File: config.mk
export PLATFORM = asap7
export DESIGN_NAME = hex_display_scanner_flat
export DESIGN_NICKNAME = d
export VERILOG_FILES = /design/src/rtl/seg_pkg.sv /design/src/rtl/hex_display_scanner_if.sv /design/src/rtl/seg7_hex_lut.sv /design/src/rtl/hex_display_scanner.sv /design/src/flat_wrapper.sv
export SDC_FILE = /design/constraint.sdc
export NUM_CORES = 1
export LEC_CHECK = 0
export ABC_AREA = 1
export BUFFER_PORTS_ARGS = -buffer_cell BUFx2_ASAP7_75t_R
export CORE_ASPECT_RATIO = 1.2
export CORE_UTILIZATION = 38
export CORNER = BC
export DETAILED_ROUTE_END_ITERATION = 7
export HOLD_SLACK_MARGIN = 6.0
export SYNTH_ARGS = -nofsm -noshare
export SYNTH_HDL_FRONTEND = slang
export SYNTH_HIERARCHICAL = 1
export SYNTH_MINIMUM_KEEP_SIZE = 0
export SYNTH_SLANG_ARGS = --single-unit
File: constraint.sdc
# times in ps, capacitances in fF
create_clock -name clk -period 470 [get_ports clk]
set_input_delay 70.5 -clock clk [delete_from_list [all_inputs] [get_ports clk]]
set_output_delay 70.5 -clock clk [all_outputs]
set_load 5 [all_outputs]
File: src/rtl/seg_pkg.sv
// Shared seven-segment definitions for the hex display scanner.
// Holds the segment bit order, the blank pattern, and the 16-entry
// active-low hex glyph table. A segment bit of 0 means that segment is lit.
package seg_pkg;

    // seg_n[6:0] = {g, f, e, d, c, b, a}
    typedef enum int {
        SEG_A = 0,
        SEG_B = 1,
        SEG_C = 2,
        SEG_D = 3,
        SEG_E = 4,
        SEG_F = 5,
        SEG_G = 6
    } seg_bit_e;

    localparam int SEG_W = 7;

    typedef logic [SEG_W-1:0] seg_t;

    localparam seg_t SEG_BLANK = 7'h7F;

    localparam seg_t GLYPH_TABLE [16] = '{
        7'h40, 7'h79, 7'h24, 7'h30,
        7'h19, 7'h12, 7'h02, 7'h78,
        7'h00, 7'h10, 7'h08, 7'h03,
        7'h46, 7'h21, 7'h06, 7'h0E
    };

    function automatic seg_t hex_glyph(input logic [3:0] nibble);
        return GLYPH_TABLE[nibble];
    endfunction

endpackage

File: src/rtl/hex_display_scanner_if.sv
// Bus bundle between a display client and hex_display_scanner.
// Ports:
//   load        snapshot strobe
//   value       4*NUM_DIGITS bits to display; nibble 0 is the rightmost digit
//   dp_mask     per-digit decimal-point request (1 = lit)
//   blank_en    leading-zero blanking enable, used live
//   seg_n       active-low segments {g,f,e,d,c,b,a}
//   dp_n        active-low decimal point
//   an          one-hot digit enable
//   frame_done  one-cycle pulse per completed scan
interface hex_display_scanner_if #(
    parameter int NUM_DIGITS = 8
);
    logic                    load;
    logic [4*NUM_DIGITS-1:0] value;
    logic [NUM_DIGITS-1:0]   dp_mask;
    logic                    blank_en;
    logic [6:0]              seg_n;
    logic                    dp_n;
    logic [NUM_DIGITS-1:0]   an;
    logic                    frame_done;

    modport master (
        output load, value, dp_mask, blank_en,
        input  seg_n, dp_n, an, frame_done
    );

    modport slave (
        input  load, value, dp_mask, blank_en,
        output seg_n, dp_n, an, frame_done
    );
endinterface

File: src/rtl/seg7_hex_lut.sv
// Combinational hex-nibble to active-low seven-segment decoder.
// Ports:
//   nibble  4-bit hex digit
//   seg_n   active-low segments {g,f,e,d,c,b,a}
module seg7_hex_lut
    import seg_pkg::*;
(
    input  logic [3:0] nibble,
    output seg_t       seg_n
);

    always_comb begin
        seg_n = hex_glyph(nibble);
    end

endmodule

File: src/rtl/hex_display_scanner.sv
// Multiplexed hex display scanner. Snapshots a value on load, walks one
// digit per REFRESH_DIV clocks, and drives registered segment, decimal-point
// and anode outputs for the digit being scanned. Leading zeros above digit 0
// can be blanked with blank_en.
// Ports:
//   clk      system clock, rising edge
//   reset_n  synchronous active-low reset
//   bus      hex_display_scanner_if slave (load/value/dp_mask/blank_en in,
//            seg_n/dp_n/an/frame_done out)
module hex_display_scanner
    import seg_pkg::*;
#(
    parameter int NUM_DIGITS    = 8,
    parameter int REFRESH_DIV   = 50000,
    parameter bit AN_ACTIVE_LOW = 1'b1
) (
    input  logic                  clk,
    input  logic                  reset_n,
    hex_display_scanner_if.slave  bus
);

    localparam int IDX_W = (NUM_DIGITS > 1) ? $clog2(NUM_DIGITS) : 1;
    localparam int CNT_W = $clog2(REFRESH_DIV);

    localparam logic [CNT_W-1:0]      CNT_LAST   = CNT_W'(REFRESH_DIV - 1);
    localparam logic [IDX_W-1:0]      IDX_LAST   = IDX_W'(NUM_DIGITS - 1);
    localparam logic [NUM_DIGITS-1:0] AN_ALL_OFF = AN_ACTIVE_LOW ? '1 : '0;

    logic [CNT_W-1:0]        presc_q;
    logic [IDX_W-1:0]        idx_q;
    logic [4*NUM_DIGITS-1:0] snap_q;
    logic [NUM_DIGITS-1:0]   dp_q;

    logic                    tick;
    logic                    idx_last;
    logic [3:0]              nib [NUM_DIGITS];
    logic [NUM_DIGITS-1:0]   nz_at_or_above;
    logic [3:0]              cur_nib;
    seg_t                    glyph;
    seg_t                    seg_d;
    logic                    blank_cur;
    logic [NUM_DIGITS-1:0]   an_onehot;
    logic [NUM_DIGITS-1:0]   an_d;

    seg_t                    seg_q;
    logic                    dp_n_q;
    logic [NUM_DIGITS-1:0]   an_q;
    logic                    frame_done_q;

    assign tick     = (presc_q == CNT_LAST);
    assign idx_last = (idx_q == IDX_LAST);

    always_ff @(posedge clk) begin
        if (!reset_n) begin
            presc_q <= '0;
        end else if (tick) begin
            presc_q <= '0;
        end else begin
            presc_q <= presc_q + CNT_W'(1);
        end
    end

    // With a single digit idx_last is always true, so the index never moves.
    always_ff @(posedge clk) begin
        if (!reset_n) begin
            idx_q <= '0;
        end else if (tick) begin
            idx_q <= idx_last ? '0 : idx_q + IDX_W'(1);
        end
    end

    always_ff @(posedge clk) begin
        if (!reset_n) begin
            snap_q <= '0;
            dp_q   <= '0;
        end else if (bus.load) begin
            snap_q <= bus.value;
            dp_q   <= bus.dp_mask;
        end
    end

    // Chain of "some nibble at or above k is nonzero" flags, built from the
    // top digit down. Each stage lives in its own generate scope so the
    // chain does not fold back onto a single vector.
    for (genvar k = 0; k < NUM_DIGITS; k++) begin : g_lz
        logic nz;
        assign nib[k] = snap_q[4*k +: 4];
        if (k == NUM_DIGITS - 1) begin : g_top
            assign nz = |nib[k];
        end else begin : g_mid
            assign nz = (|nib[k]) | g_lz[k+1].nz;
        end
        assign nz_at_or_above[k] = nz;
    end

    assign cur_nib = nib[idx_q];

    seg7_hex_lut u_lut (
        .nibble (cur_nib),
        .seg_n  (glyph)
    );

    // Digit 0 is never blanked so an all-zero value still shows "0".
    assign blank_cur = bus.blank_en && (idx_q != '0) && !nz_at_or_above[idx_q];
    assign seg_d     = blank_cur ? SEG_BLANK : glyph;
    assign an_onehot = NUM_DIGITS'(1) << idx_q;
    assign an_d      = AN_ACTIVE_LOW ? ~an_onehot : an_onehot;

    always_ff @(posedge clk) begin
        if (!reset_n) begin
            seg_q        <= SEG_BLANK;
            dp_n_q       <= 1'b1;
            an_q         <= AN_ALL_OFF;
            frame_done_q <= 1'b0;
        end else begin
            seg_q        <= seg_d;
            dp_n_q       <= ~dp_q[idx_q];
            an_q         <= an_d;
            frame_done_q <= tick && idx_last;
        end
    end

    assign bus.seg_n      = seg_q;
    assign bus.dp_n       = dp_n_q;
    assign bus.an         = an_q;
    assign bus.frame_done = frame_done_q;

endmodule

File: src/flat_wrapper.sv
// flat-port wrapper written by rule: the top's interface ports become plain ports
module hex_display_scanner_flat import seg_pkg::*;
#(
    parameter int NUM_DIGITS    = 8,
    parameter int REFRESH_DIV   = 50000,
    parameter bit AN_ACTIVE_LOW = 1'b1
)
  (clk, reset_n, bus_load, bus_value, bus_dp_mask, bus_blank_en, bus_seg_n, bus_dp_n, bus_an, bus_frame_done);
  hex_display_scanner_if #(.NUM_DIGITS(NUM_DIGITS)) bus_i ();
  input  logic clk;
  input  logic reset_n;
  input wire logic [$bits(bus_i.load)-1:0] bus_load;
  input wire logic [$bits(bus_i.value)-1:0] bus_value;
  input wire logic [$bits(bus_i.dp_mask)-1:0] bus_dp_mask;
  input wire logic [$bits(bus_i.blank_en)-1:0] bus_blank_en;
  output wire logic [$bits(bus_i.seg_n)-1:0] bus_seg_n;
  output wire logic [$bits(bus_i.dp_n)-1:0] bus_dp_n;
  output wire logic [$bits(bus_i.an)-1:0] bus_an;
  output wire logic [$bits(bus_i.frame_done)-1:0] bus_frame_done;
  assign bus_i.load = bus_load;
  assign bus_i.value = bus_value;
  assign bus_i.dp_mask = bus_dp_mask;
  assign bus_i.blank_en = bus_blank_en;
  assign bus_seg_n = bus_i.seg_n;
  assign bus_dp_n = bus_i.dp_n;
  assign bus_an = bus_i.an;
  assign bus_frame_done = bus_i.frame_done;
  hex_display_scanner #(.NUM_DIGITS(NUM_DIGITS), .REFRESH_DIV(REFRESH_DIV), .AN_ACTIVE_LOW(AN_ACTIVE_LOW)) u_core (.clk(clk), .reset_n(reset_n), .bus(bus_i));
endmodule
Yosys cells after proc, flatten, opt, wreduce, memory -nomap -nowiden

Memories as Yosys holds them, arrays and structs flattened. A register that Yosys moved wholly into a read port is not among the register bits.
Index checks and enable logic that the tools add are counted.

Flip-flop bits (word level): 69
Output and inout bits: 17
Bits of input ports: 44
Word-level logic and storage cells: 50
ROM bits: 112
Memories: 1

Equal/unequal tests: 2
Shift-type cells: 1
$add $sub $neg: 2
Reduce and logical (&&, ||, !) cells: 15
Multiplexer cells: 8
Bitwise operators: 12
Magnitude comparators: 2

Memories:

| memory          | depth | width | read ports | clocked after memory_dff | wr ports | RTL line      | source |
|---|---|---|---|---|---|---|---|
| (no name shown) | 16    | 7     | 1          | 1                        | 0        | seg_pkg.sv:31 | `return GLYPH_TABLE[nibble];` |

Operator list:

| kind                                                | number |
|---|---|
| OR reduction 4 bit                                  | 8 |
| adder 16 x 1 -> 16 bit (second input constant)      | 1 |
| equality test 16 bit (second input constant)        | 1 |
| binary-select mux 4 bit (select 3 bit)              | 1 |
| 2-to-1 mux 4 bit                                    | 2 |
| inverter 8 bit                                      | 1 |
| left shift 1 x 3 -> 8 bit (first input constant)    | 1 |
| bitwise OR 1 bit                                    | 7 |
| binary-select mux 1 bit (select 3 bit)              | 2 |
| inverter 4 -> 5 bit                                 | 1 |
| >= comparator 4 bit (second input constant)         | 1 |
| < comparator 3 x 4 -> 1 bit (second input constant) | 1 |
| inverter 3 -> 4 bit                                 | 1 |
| OR reduction 2 bit                                  | 2 |
| adder 3 x 1 -> 3 bit (second input constant)        | 1 |
| equality test 3 bit (second input constant)         | 1 |
| logical AND 1 bit                                   | 3 |
| 2-to-1 mux 3 bit                                    | 1 |
| nonzero test 3 bit                                  | 1 |
| 2-to-1 mux 1 bit                                    | 2 |
| inverter 1 bit                                      | 2 |
| zero test 1 bit                                     | 1 |

Logic depth before layout (Yosys ltp)

Gate-level depths: netlist of the first run.

Depth in word-level cells: 13
Mapped depth: 13
Gate-level depth less buffers: 11

Hierarchy

The synthesis of the first run kept the hierarchy.

By module, submodules not included:

| module              | seq. area each (µm²) | area an instance (µm²) | times used | cells each |
|---|---|---|---|---|
| hex_display_scanner | 22.162               | 51.205                 | 1          | 396 |
| seg7_hex_lut        | 0.000                | 3.995                  | 1          | 38 |

Worst setup path after synthesis of the first run

Ideal clock, no wire load.

Path kind: register to register
Start point: register u_core.idx_q[0]
End point: register u_core.seg_q[0] (netlist: u_core/bus.seg_n[0])
Stages on the path, launching flop included: 14
Clock period less this slack: 247.1 ps
Required time: 458.4 ps
Path slack: 222.9 ps
Buffers on the path: 2
Arrival time: 235.5 ps
Setup time: 11.6 ps
Cells stage by stage: DFFHQNx1 > INVx1 > NOR2x1 > BUFx2 > AO22x1 > AO221x1 > AO21x1 > BUFx6f > INVx6 > OAI21x1 > NAND3x1 > NAND2x1 > INVx1 > OAI21x1

Longest elaborated chain between the ends: 5
Elaborated cells on any way between the ends: 12
Those cells by class: mux: 5; bitwise: 2; reduce/logical: 5

RTL lines:

| item                                                 | RTL line                  | source |
|---|---|---|
| start, declared                                      | hex_display_scanner.sv:30 | `logic [IDX_W-1:0] idx_q;` |
| start signal, assigned                               | hex_display_scanner.sv:68 | `idx_q <= idx_last ? '0 : idx_q + IDX_W'(1);` |
| inverter 3 -> 4 bit (implied by the code)            | hex_display_scanner.sv:96 | `assign cur_nib = nib[idx_q];` |
| binary-select mux 4 bit (select 3 bit)               | hex_display_scanner.sv:96 |  |
| 2-to-1 mux 4 bit (implied by the code) (2 in series) | hex_display_scanner.sv:96 |  |
| net u_core.cur_nib[2]                                | hex_display_scanner.sv:38 | `logic [3:0] cur_nib;` |
| inverter 4 -> 5 bit (implied by the code)            | seg_pkg.sv:31             |  |
| end, declared                                        | hex_display_scanner.sv:45 | `seg_t seg_q;` |

The timed path passes the listed nets, and every way through them passes these cells. The select of a mux whose other input is x is not followed.
A chain may end at the register's enable or synchronous reset.

Worst setup path in the final report of the first run

Start point: register u_core.idx_q[0]
End point: register u_core.seg_q[2] (netlist: u_core/bus.seg_n[2])

Same word-level chain as after synthesis.

==> results of run 1 <==
[kinds of logic (layout without fill, tap and decap cells)]
logic type	after synthesis	in the layout
XOR/XNOR	4	4
AND/OR/NAND/NOR	95	95
flip-flops	76	76
buffers and inverters	115	168
AO/OA/AOI/OAI	144	144
[layer usage]
layer	share of wire	wire, um	global-route usage	up-vias
M5	0.034	33	0.0212	0
M7	0	0	0	-
M6	0	0	0	0
M4	0.090	87	0.0279	38
M3	0.46	445	0.117	165
M2	0.41	401	0.139	1841
M1	-	-	-	1506
[final timing paths]
kind	endpoint	slack [ps]	cells past startpoint
max	u_core/bus.seg_n[2]	183	11
max reg2reg	u_core/bus.seg_n[2]	183	11
min reg2reg	u_core/presc_q[9]	48	2
min	u_core/snap_q[2]	35	2
[report_power, final]
part	internal [uW]	total, uW	switching [uW]
registers	256	262	5.69
clock network	85.2	172	86.5
logic	40.5	84.2	43.7
[critical path, stage by stage, from the launching register on]
cell and delay [ps]:
DFFHQNx1 51, INVx1 22, NOR2x1 36, AO22x1 34, AO221x1 25, AO21x1 39
INVx3 17, NOR3x1 15, NAND2x1 16, OAI21x1 9, INVx1 9, OAI21x1 8
[placed cells by master (no fill, tap or decap), types with 3 or more instances in the layout]
cell type	synthesis	layout
AND2x2	7	7
AND3x1	6	6
AND3x2	7	7
AND4x1	5	5
AO21x1	8	8
AO221x1	6	6
AO22x1	14	14
AOI21x1	8	8
BUFx2	18	61
BUFx4	0	9
DFFHQNx1	76	76
INVx1	87	87
INVx3	2	3
NAND2x1	24	24
NAND2x2	3	3
NAND3x1	6	6
NAND3x2	3	3
NOR2x1	19	19
NOR3x1	3	3
OA21x2	88	88
OAI21x1	16	16
OR2x2	3	3
OR4x1	3	3
XOR2x2	4	4
[per-stage QoR]
step	worst slack, ps	utilization	hold slack, ps
detailed placement	177	0.426	47.1
global placement	178	0.426	46.5
floorplan	223	-	45.4
finish	183	0.439	35.5
CTS	183	0.439	34.8
global route	171	0.439	32.2
[sequential cells by signal, indices dropped and copies added (netlist names)]
| register | cells |
|---|---|
| u_core/bus.dp_n | 1 |
| u_core/bus.seg_n | 7 |
| u_core/snap_q | 32 |
| u_core/bus.frame_done | 1 |
| u_core/bus.an | 8 |
| u_core/presc_q | 16 |
| u_core/dp_q | 8 |
| u_core/idx_q | 3 |
[cell type report]
class | count | area, um^2
Multi-Input combinational cell | 243 | 26.9
Tap cell | 96 | 2.80
Fill cell | 743 | 79.7
Clock buffer | 13 | 1.57
Inverter | 93 | 4.37
Clock inverter | 2 | 0.190
Timing Repair Buffer | 60 | 4.37
Sequential cell | 76 | 22.2
==> impl_metrics.tcl, run 1 <==
set metrics [dict create \
    status "complete, no violations" \
    synth_xor_area_frac 0.0116 \
    synth_largest_area_cell "DFFHQNx1" \
    cts_setup_buffers 0 \
    synthFlopType "DFFHQNx1" \
    yosys-top-cells-count "88 x OA21x2, 87 x INVx1, 76 x DFFHQNx1" \
    min_from "bus_value[2]" \
    cts.sinks 76 \
    tns_ps 0 \
    worst_ir_drop_vdd_mv 2.56 \
    timing.final.crit_share 0.610 \
    timing.fmax_mhz 3490 \
    syn_inst 434 \
    post-route-drc-count 0 \
    p_leak_uw 0.0366 \
    synth-simple-area-share 0.190 \
    cts_resized 0 \
    synth.ff_latch_count 76 \
    final_nets 527 \
    drt-pass1-iter-count 4 \
    root_buffer "BUFx4" \
    synth_most_common_cell "OA21x2" \
    rsz0062_at_grt "no" \
    period_minus_slack_ps 287 \
    cts_buffers 9 \
    avgSynthCellArea_um2 0.127 \
    power_density_mw_per_mm2 8300 \
    io_pins 61 \
    chipHeight_um 15.2 \
    setup_viol 0 \
    crit_type "flop to flop" \
    worst_slew_pin_slew_ps 210 \
    drt_iter0_drc 38 \
    hold_path_class "input port to flop" \
    diodes 0 \
    place_area_um2 60.6 \
    end_kind "flop" \
    power_uw 518 \
    clock_path_buffers 2 \
    timing.clock.skew_ps 3.09 \
    maxCapViolations 0 \
    slew_headroom 0.344 \
    drive_gt1_frac 0.415 \
    vias 3550 \
    area_delta_synth_final_pct 12.9 \
    synth_compound_area_frac 0.285 \
    synth_fa_ha_area_frac 0 \
    synth.top_cell.area_share 0.401 \
    synth.area.top_cells "DFFHQNx1 40%, OA21x2 16%, INVx1 6.9%" \
    hold_viol 0 \
    async_flop_share 0 \
    rows 48 \
    routedWlPerCell_um 1.66 \
    cp-startpoint "u_core/idx_q[0]" \
    dieWidth_um 13.0 \
    syn_nets 478 \
    io_buffers 60 \
    final_cell_count_no_fill 583 \
    grt_max_degree 48 \
    final_area_um2 62.3 \
    drt-total-wl_um 967 \
    synth_comb_area_leader "compound AO/OA/AOI/OAI gates" \
    ys_types 38 \
    yosysSeqAreaShare 0.401 \
    dieArea_um2 198 \
    coreArea_um2 142 \
    gr-total-overflow 0 \
    drv_slew 0 \
    clkLatencyLatePin_ps 47 \
    dp_cells 568 \
    postCtsHoldBufs 0 \
    viasPerCell 6.09 \
    cp-start-kind "flop" \
    antenna_left 0 \
    synth_warnings 34 \
    start_util 0.389 \
    htreeDepth 3 \
    cts_tree "done" \
    worstPathMaxFanout 13 \
    clkTransAtPathRegs_ps 19 \
    critical_path_arrival_ps 331 \
    required_ps 515 \
    rr_startpoint "u_core/idx_q[0]" \
    grt_pass1_vias 3397 \
    grt_first_pass_wirelength_um 1560 \
    synth_area_um2 55.2 \
    track_usage 0.0621 \
    place_congestion 0.546 \
    dp_hpwl_um 718 \
]
Note: power is estimated with default switching activity, not from simulation.
==> run 2, diff against run 1 <==
==> constraint.sdc (replaced) <==
# times in ps, capacitances in fF
create_clock -name clk -period 255 [get_ports clk]
set_input_delay 38.25 -clock clk [delete_from_list [all_inputs] [get_ports clk]]
set_output_delay 38.25 -clock clk [all_outputs]
set_load 5 [all_outputs]
==> run 2 against run 1 <==
  * Critical path depth unchanged
  * Sequential cell count unchanged
  * Clock power is 110% higher
  * Design area rose by 7.6%
  * Register-to-register slack got worse by 170 ps
  * Non-clock buffer count increased by 54
  * Clock skew down 0.27 ps
  * Sequential power up 84%
  * Total power grew 95%
  * Die area did not move
==> impl_metrics.tcl, run 2 (synthesis results as in run 1) <==
set metrics [dict create \
    power_density_mw_per_mm2 15000 \
    cp-start-kind "flop" \
    worst_ir_drop_vdd_mv 6.05 \
    p_leak_uw 0.0401 \
    final_area_um2 67.1 \
    largest_register_ffs 32 \
    final_nets 581 \
    dieWidth_um 13.0 \
    tns_ps 0 \
    drt-pass1-iter-count 2 \
    drt-total-wl_um 1010 \
    vias 3729 \
    diodes 0 \
    grt_pass1_vias 3736 \
    track_usage 0.0673 \
    final_cell_count_no_fill 638 \
    mostFrequentLayoutCell "BUFx2" \
    drt_iter0_drc 79 \
    root_buffer "BUFx4" \
    worstPathMaxFanout 9 \
    io_pins 61 \
    io_buffers 60 \
    post-route-drc-count 0 \
    setup_viol 0 \
    timing.final.crit_share 0.936 \
    cts_buffers 9 \
    slew_headroom 0.744 \
    rsz0062_at_grt "no" \
    place_area_um2 61.8 \
    dp_hpwl_um 778 \
    gr-total-overflow 0 \
    timing.fmax_mhz 4190 \
    crit_type "flop to flop" \
    hold_viol 0 \
    fillCellCount 764 \
    grt_max_degree 41 \
    antenna_left 0 \
    drv_slew 0 \
    period_minus_slack_ps 239 \
    timing.clock.skew_ps 2.82 \
    multiInputGateArea_um2 26.9 \
    viasPerCell 5.84 \
    start_util 0.389 \
    clock_path_buffers 2 \
    required_ps 291 \
    drive_gt1_frac 0.478 \
    largest_register "u_core/snap_q" \
    area_delta_synth_final_pct 21.5 \
    route.m3.wl_um 492 \
    holdWs_ps 13.9 \
    chipHeight_um 15.2 \
    grt_first_pass_wirelength_um 1700 \
    clkTransAtPathRegs_ps 20 \
    rows 48 \
    reg_top3 "u_core/snap_q (32), u_core/presc_q (16)" \
    htreeDepth 3 \
    maxCapViolations 0 \
    cts_tree "done" \
    cts_setup_buffers 0 \
    status "complete, no violations" \
    clkLatencyLatePin_ps 48 \
    cts.sinks 76 \
    ff_latch_area_um2 22.2 \
    routedLengthm2_um 415 \
    hold_path_class "input port to flop" \
    end_kind "flop" \
    m4_length_um 69 \
    routedWlPerCell_um 1.59 \
    dieArea_um2 198 \
    power_uw 1010 \
    coreArea_um2 142 \
    place_congestion 0.530 \
    worst_slew_pin_slew_ps 82.0 \
    critical_path_arrival_ps 274 \
    final_cell_mix "100 x BUFx2, 88 x OA21x2, 87 x INVx1" \
    dp_cells 582 \
]
==> run 2: changes by cell type in the layout (fill, tap and decap cells not counted), moves of 2 or more <==
cell,before,now
AO21x2,0,2
INVx5,1,3
BUFx3,0,13
BUFx2,61,100
AO21x1,8,6
==> run 2: final timing paths <==
| kind | from | end | slack [ps] | cells past startpoint |
|---|---|---|---|---|
| worst max-delay path | u_core/idx_q[0] | u_core/bus.seg_n[3] | 16 | 11 |
| worst min-delay path | bus_value[16] | u_core/snap_q[16] | 14 | 3 |
| worst max register to register | u_core/idx_q[0] | u_core/bus.seg_n[3] | 16 | 11 |
| worst min register to register | u_core/presc_q[9] | u_core/presc_q[9] | 48 | 2 |
==> run 2: what timing repair did <==
item,CTS,global route
hold buffers,40,0
endpoints found under the setup margin,0,6
gates resized for setup,0,2
hold endpoints to repair,40,0
==> run 2: critical path, cell delays in order (launching register included) <==
cell and delay, ps:
DFFHQNx1 46, INVx1 14, NOR2x1 20, AO22x1 27, AO221x1 23, AO21x2 27
BUFx3 22, NOR3x1 15, AOI21x1 9, NAND2x1 8, INVx1 8, OAI21x1 6
==> run 2: final cells by class <==
cell class | instances | share of cell area
sequential | 76 | 0.331
clock buffer | 11 | 0.0237
inverter | 93 | 0.0652
clock inverter | 5 | 0.0100
tap | 96 | 0.0417
timing repair buffer | 114 | 0.128
multi-input combinational | 243 | 0.401
==> run 2: report_power, final <==
| group | total [uW] | internal (uW) | switching (uW) |
|---|---|---|---|
| clock | 356 | 177 | 179 |
| sequential | 482 | 471 | 10.5 |
| combinational | 171 | 85.9 | 84.7 |
| total | 1010 | 734 | 275 |
==> run 2: per-layer routing <==
layer / global-route usage / vias up / share of wire
M7: 0 / - / 0
M6: 0 / 0 / 0
M5: 0.0274 / 0 / 0.036
M4: 0.0255 / 34 / 0.068
M3: 0.131 / 130 / 0.49
M2: 0.145 / 1950 / 0.41
M1: - / 1615 / -
==> run 2: per-stage QoR <==
step | util | setup slack (ps)
3_5_place_dp | 0.435 | 3.46
2_1_floorplan | - | 7.89
5_1_grt | 0.472 | 4.21
6_report | 0.472 | 16.3
4_1_cts | 0.472 | 6.79
3_3_place_gp | 0.435 | 10.2
==> run 3, diff against run 2 <==
--- a/config.mk
+++ b/config.mk
@@ -12,6 +12,7 @@
 export CORNER = BC
 export DETAILED_ROUTE_END_ITERATION = 7
 export HOLD_SLACK_MARGIN = 6.0
+export REMOVE_ABC_BUFFERS = 1
 export SYNTH_ARGS = -nofsm -noshare
 export SYNTH_HDL_FRONTEND = slang
 export SYNTH_HIERARCHICAL = 1
==> constraint.sdc (replaced) <==
# times in ps, capacitances in fF
create_clock -name clk -period 300 [get_ports clk]
set_input_delay 45 -clock clk [delete_from_list [all_inputs] [get_ports clk]]
set_output_delay 45 -clock clk [all_outputs]
set_load 5 [all_outputs]
==> run 3 against run 2 <==
  * Register-to-register slack improved by 17 ps
  * Combinational power is 18% lower
  * Clock power increased by 3%
==> impl_metrics.tcl, run 3 (synthesis results as in run 1) <==
set metrics [dict create \
    period_minus_slack_ps 267 \
    p_int_uw 684 \
    reg_top3 "u_core/snap_q (32), u_core/presc_q (16)" \
    timing.clock.skew_ps 3.25 \
    worst_ir_drop_vdd_mv 5.10 \
    worst_slew_pin_slew_ps 101 \
    clkPwrFrac 0.400 \
    dieWidth_um 13.0 \
    rows 48 \
    crit_type "flop to flop" \
    drv_slew 0 \
    post-route-drc-count 0 \
    setup_viol 0 \
    dp_hpwl_um 736 \
    power_density_mw_per_mm2 13800 \
    grt_max_degree 41 \
    hold_viol 0 \
    viasPerCell 5.88 \
    largest_register_ffs 32 \
    dieArea_um2 198 \
    setup_slack_ps 32.9 \
    timing.fmax_mhz 3740 \
    crit_chain "NOR2x1 -> AO22x1 -> AO221x1 -> AO21x1 -> INVx3 -> NOR3x1 -> NAND2x1 -> OAI21x1 -> INVx1 -> OAI21x1" \
    cp_common_cell "OAI21x1" \
    track_usage 0.0639 \
    antenna_left 0 \
    worstPathMaxFanout 13 \
    critical_path_arrival_ps 313 \
    fillCellCount 758 \
    drt-total-wl_um 975 \
    clock_path_buffers 2 \
    required_ps 346 \
    end_kind "flop" \
    rsz0062_at_grt "no" \
    grt_pass1_vias 3584 \
    place_congestion 0.505 \
    m4_length_um 52 \
    final_cell_mix "96 x BUFx2, 88 x OA21x2, 87 x INVx1" \
    coreArea_um2 142 \
    cts_buffers 9 \
    slowest_stage "DFFHQNx1" \
    status "complete, no violations" \
    root_buffer "BUFx4" \
    dp_slack_ps 28.7 \
    max_stage_delay_ps 53 \
    grt_first_pass_wirelength_um 1610 \
    postCtsHoldBufs 0 \
    final_nets 569 \
    cts_resized 0 \
    combPwrFrac 0.154 \
    cp-start-kind "flop" \
    hold_path_class "input port to flop" \
    tns_ps 0 \
    p_leak_uw 0.0396 \
    routedWlPerCell_um 1.56 \
    mostFrequentLayoutCell "BUFx2" \
    diodes 0 \
    htreeDepth 3 \
    cts_setup_buffers 0 \
    p_sw_uw 234 \
    path_buf_inv 2 \
    area_delta_synth_final_pct 20.5 \
    timing.final.crit_share 0.890 \
    slew_headroom 0.686 \
    start_util 0.389 \
    io_buffers 60 \
    drt_iter0_drc 71 \
    io_pins 61 \
    pwr-share-seq 0.446 \
    p_sw_frac 0.255 \
    largest_register "u_core/snap_q" \
    maxCapViolations 0 \
    routedLengthm2_um 397 \
    cts.sinks 76 \
    clkTransAtPathRegs_ps 19 \
    chipHeight_um 15.2 \
    drt-pass1-iter-count 4 \
    drive_gt1_frac 0.462 \
    gr-total-overflow 0 \
    cts_tree "done" \
    critPathTopFamily "compound AO/OA/AOI/OAI gates" \
    vias 3679 \
    clkLatencyLatePin_ps 49 \
    route.m3.wl_um 478 \
]
-- run 3: changes by cell type in the layout (fill, tap and decap cells not counted), sizes merged --
cell | before | now
BUF | 125 | 115
INV | 97 | 95
-- run 3: final timing paths --
check	startpoint	slack, ps	to	depth (start not counted)
min	bus_value[29]	10	u_core/snap_q[29]	2
max	u_core/idx_q[1]	33	u_core/bus.seg_n[2]	10
max reg2reg	u_core/idx_q[1]	33	u_core/bus.seg_n[2]	10
min reg2reg	u_core/presc_q[9]	47	u_core/presc_q[9]	2
-- run 3: final cells by class --
class | count | area [um^2] | area share
multi-input cells | 243 | 26.9 | 0.404
flip-flops and latches | 76 | 22.2 | 0.333
repair buffers | 102 | 7.52 | 0.113
inverters | 93 | 4.37 | 0.0658
well taps | 96 | 2.80 | 0.0421
clock buffers | 13 | 2.26 | 0.0340
clock inverters | 3 | 0.525 | 0.00789
-- run 3: stage by stage --
stage           util  power, uW  std cells  hold WS, ps  instance area, um^2
6_report       0.468        918        626         9.91                 66.5
4_1_cts        0.450        914        590         6.41                 63.9
2_1_floorplan      -        521        412         45.0                 53.4
5_1_grt        0.468        943        626         6.02                 66.5
3_5_place_dp   0.430        556        574         47.0                 61.1
3_3_place_gp   0.430        555        574         46.7                 61.1
-- run 3: routing by layer --
layer | vias to the layer above | track usage | part of all wire
M1 | 1590 | - | -
M2 | 1939 | 0.133 | 0.41
M3 | 106 | 0.124 | 0.49
M4 | 44 | 0.0275 | 0.053
M5 | 0 | 0.0289 | 0.047
M6 | 0 | 0 | 0
M7 | - | 0 | 0
-- run 3: power groups by stage --
stage / sequential [uW] / combinational [uW] / clock [uW]
final: 410 / 141 / 367
after CTS: 410 / 132 / 372
after global placement: 424 / 131 / 0
after detailed placement: 424 / 132 / 0
after global routing: 410 / 149 / 383
after floorplan: 423 / 97.8 / 0
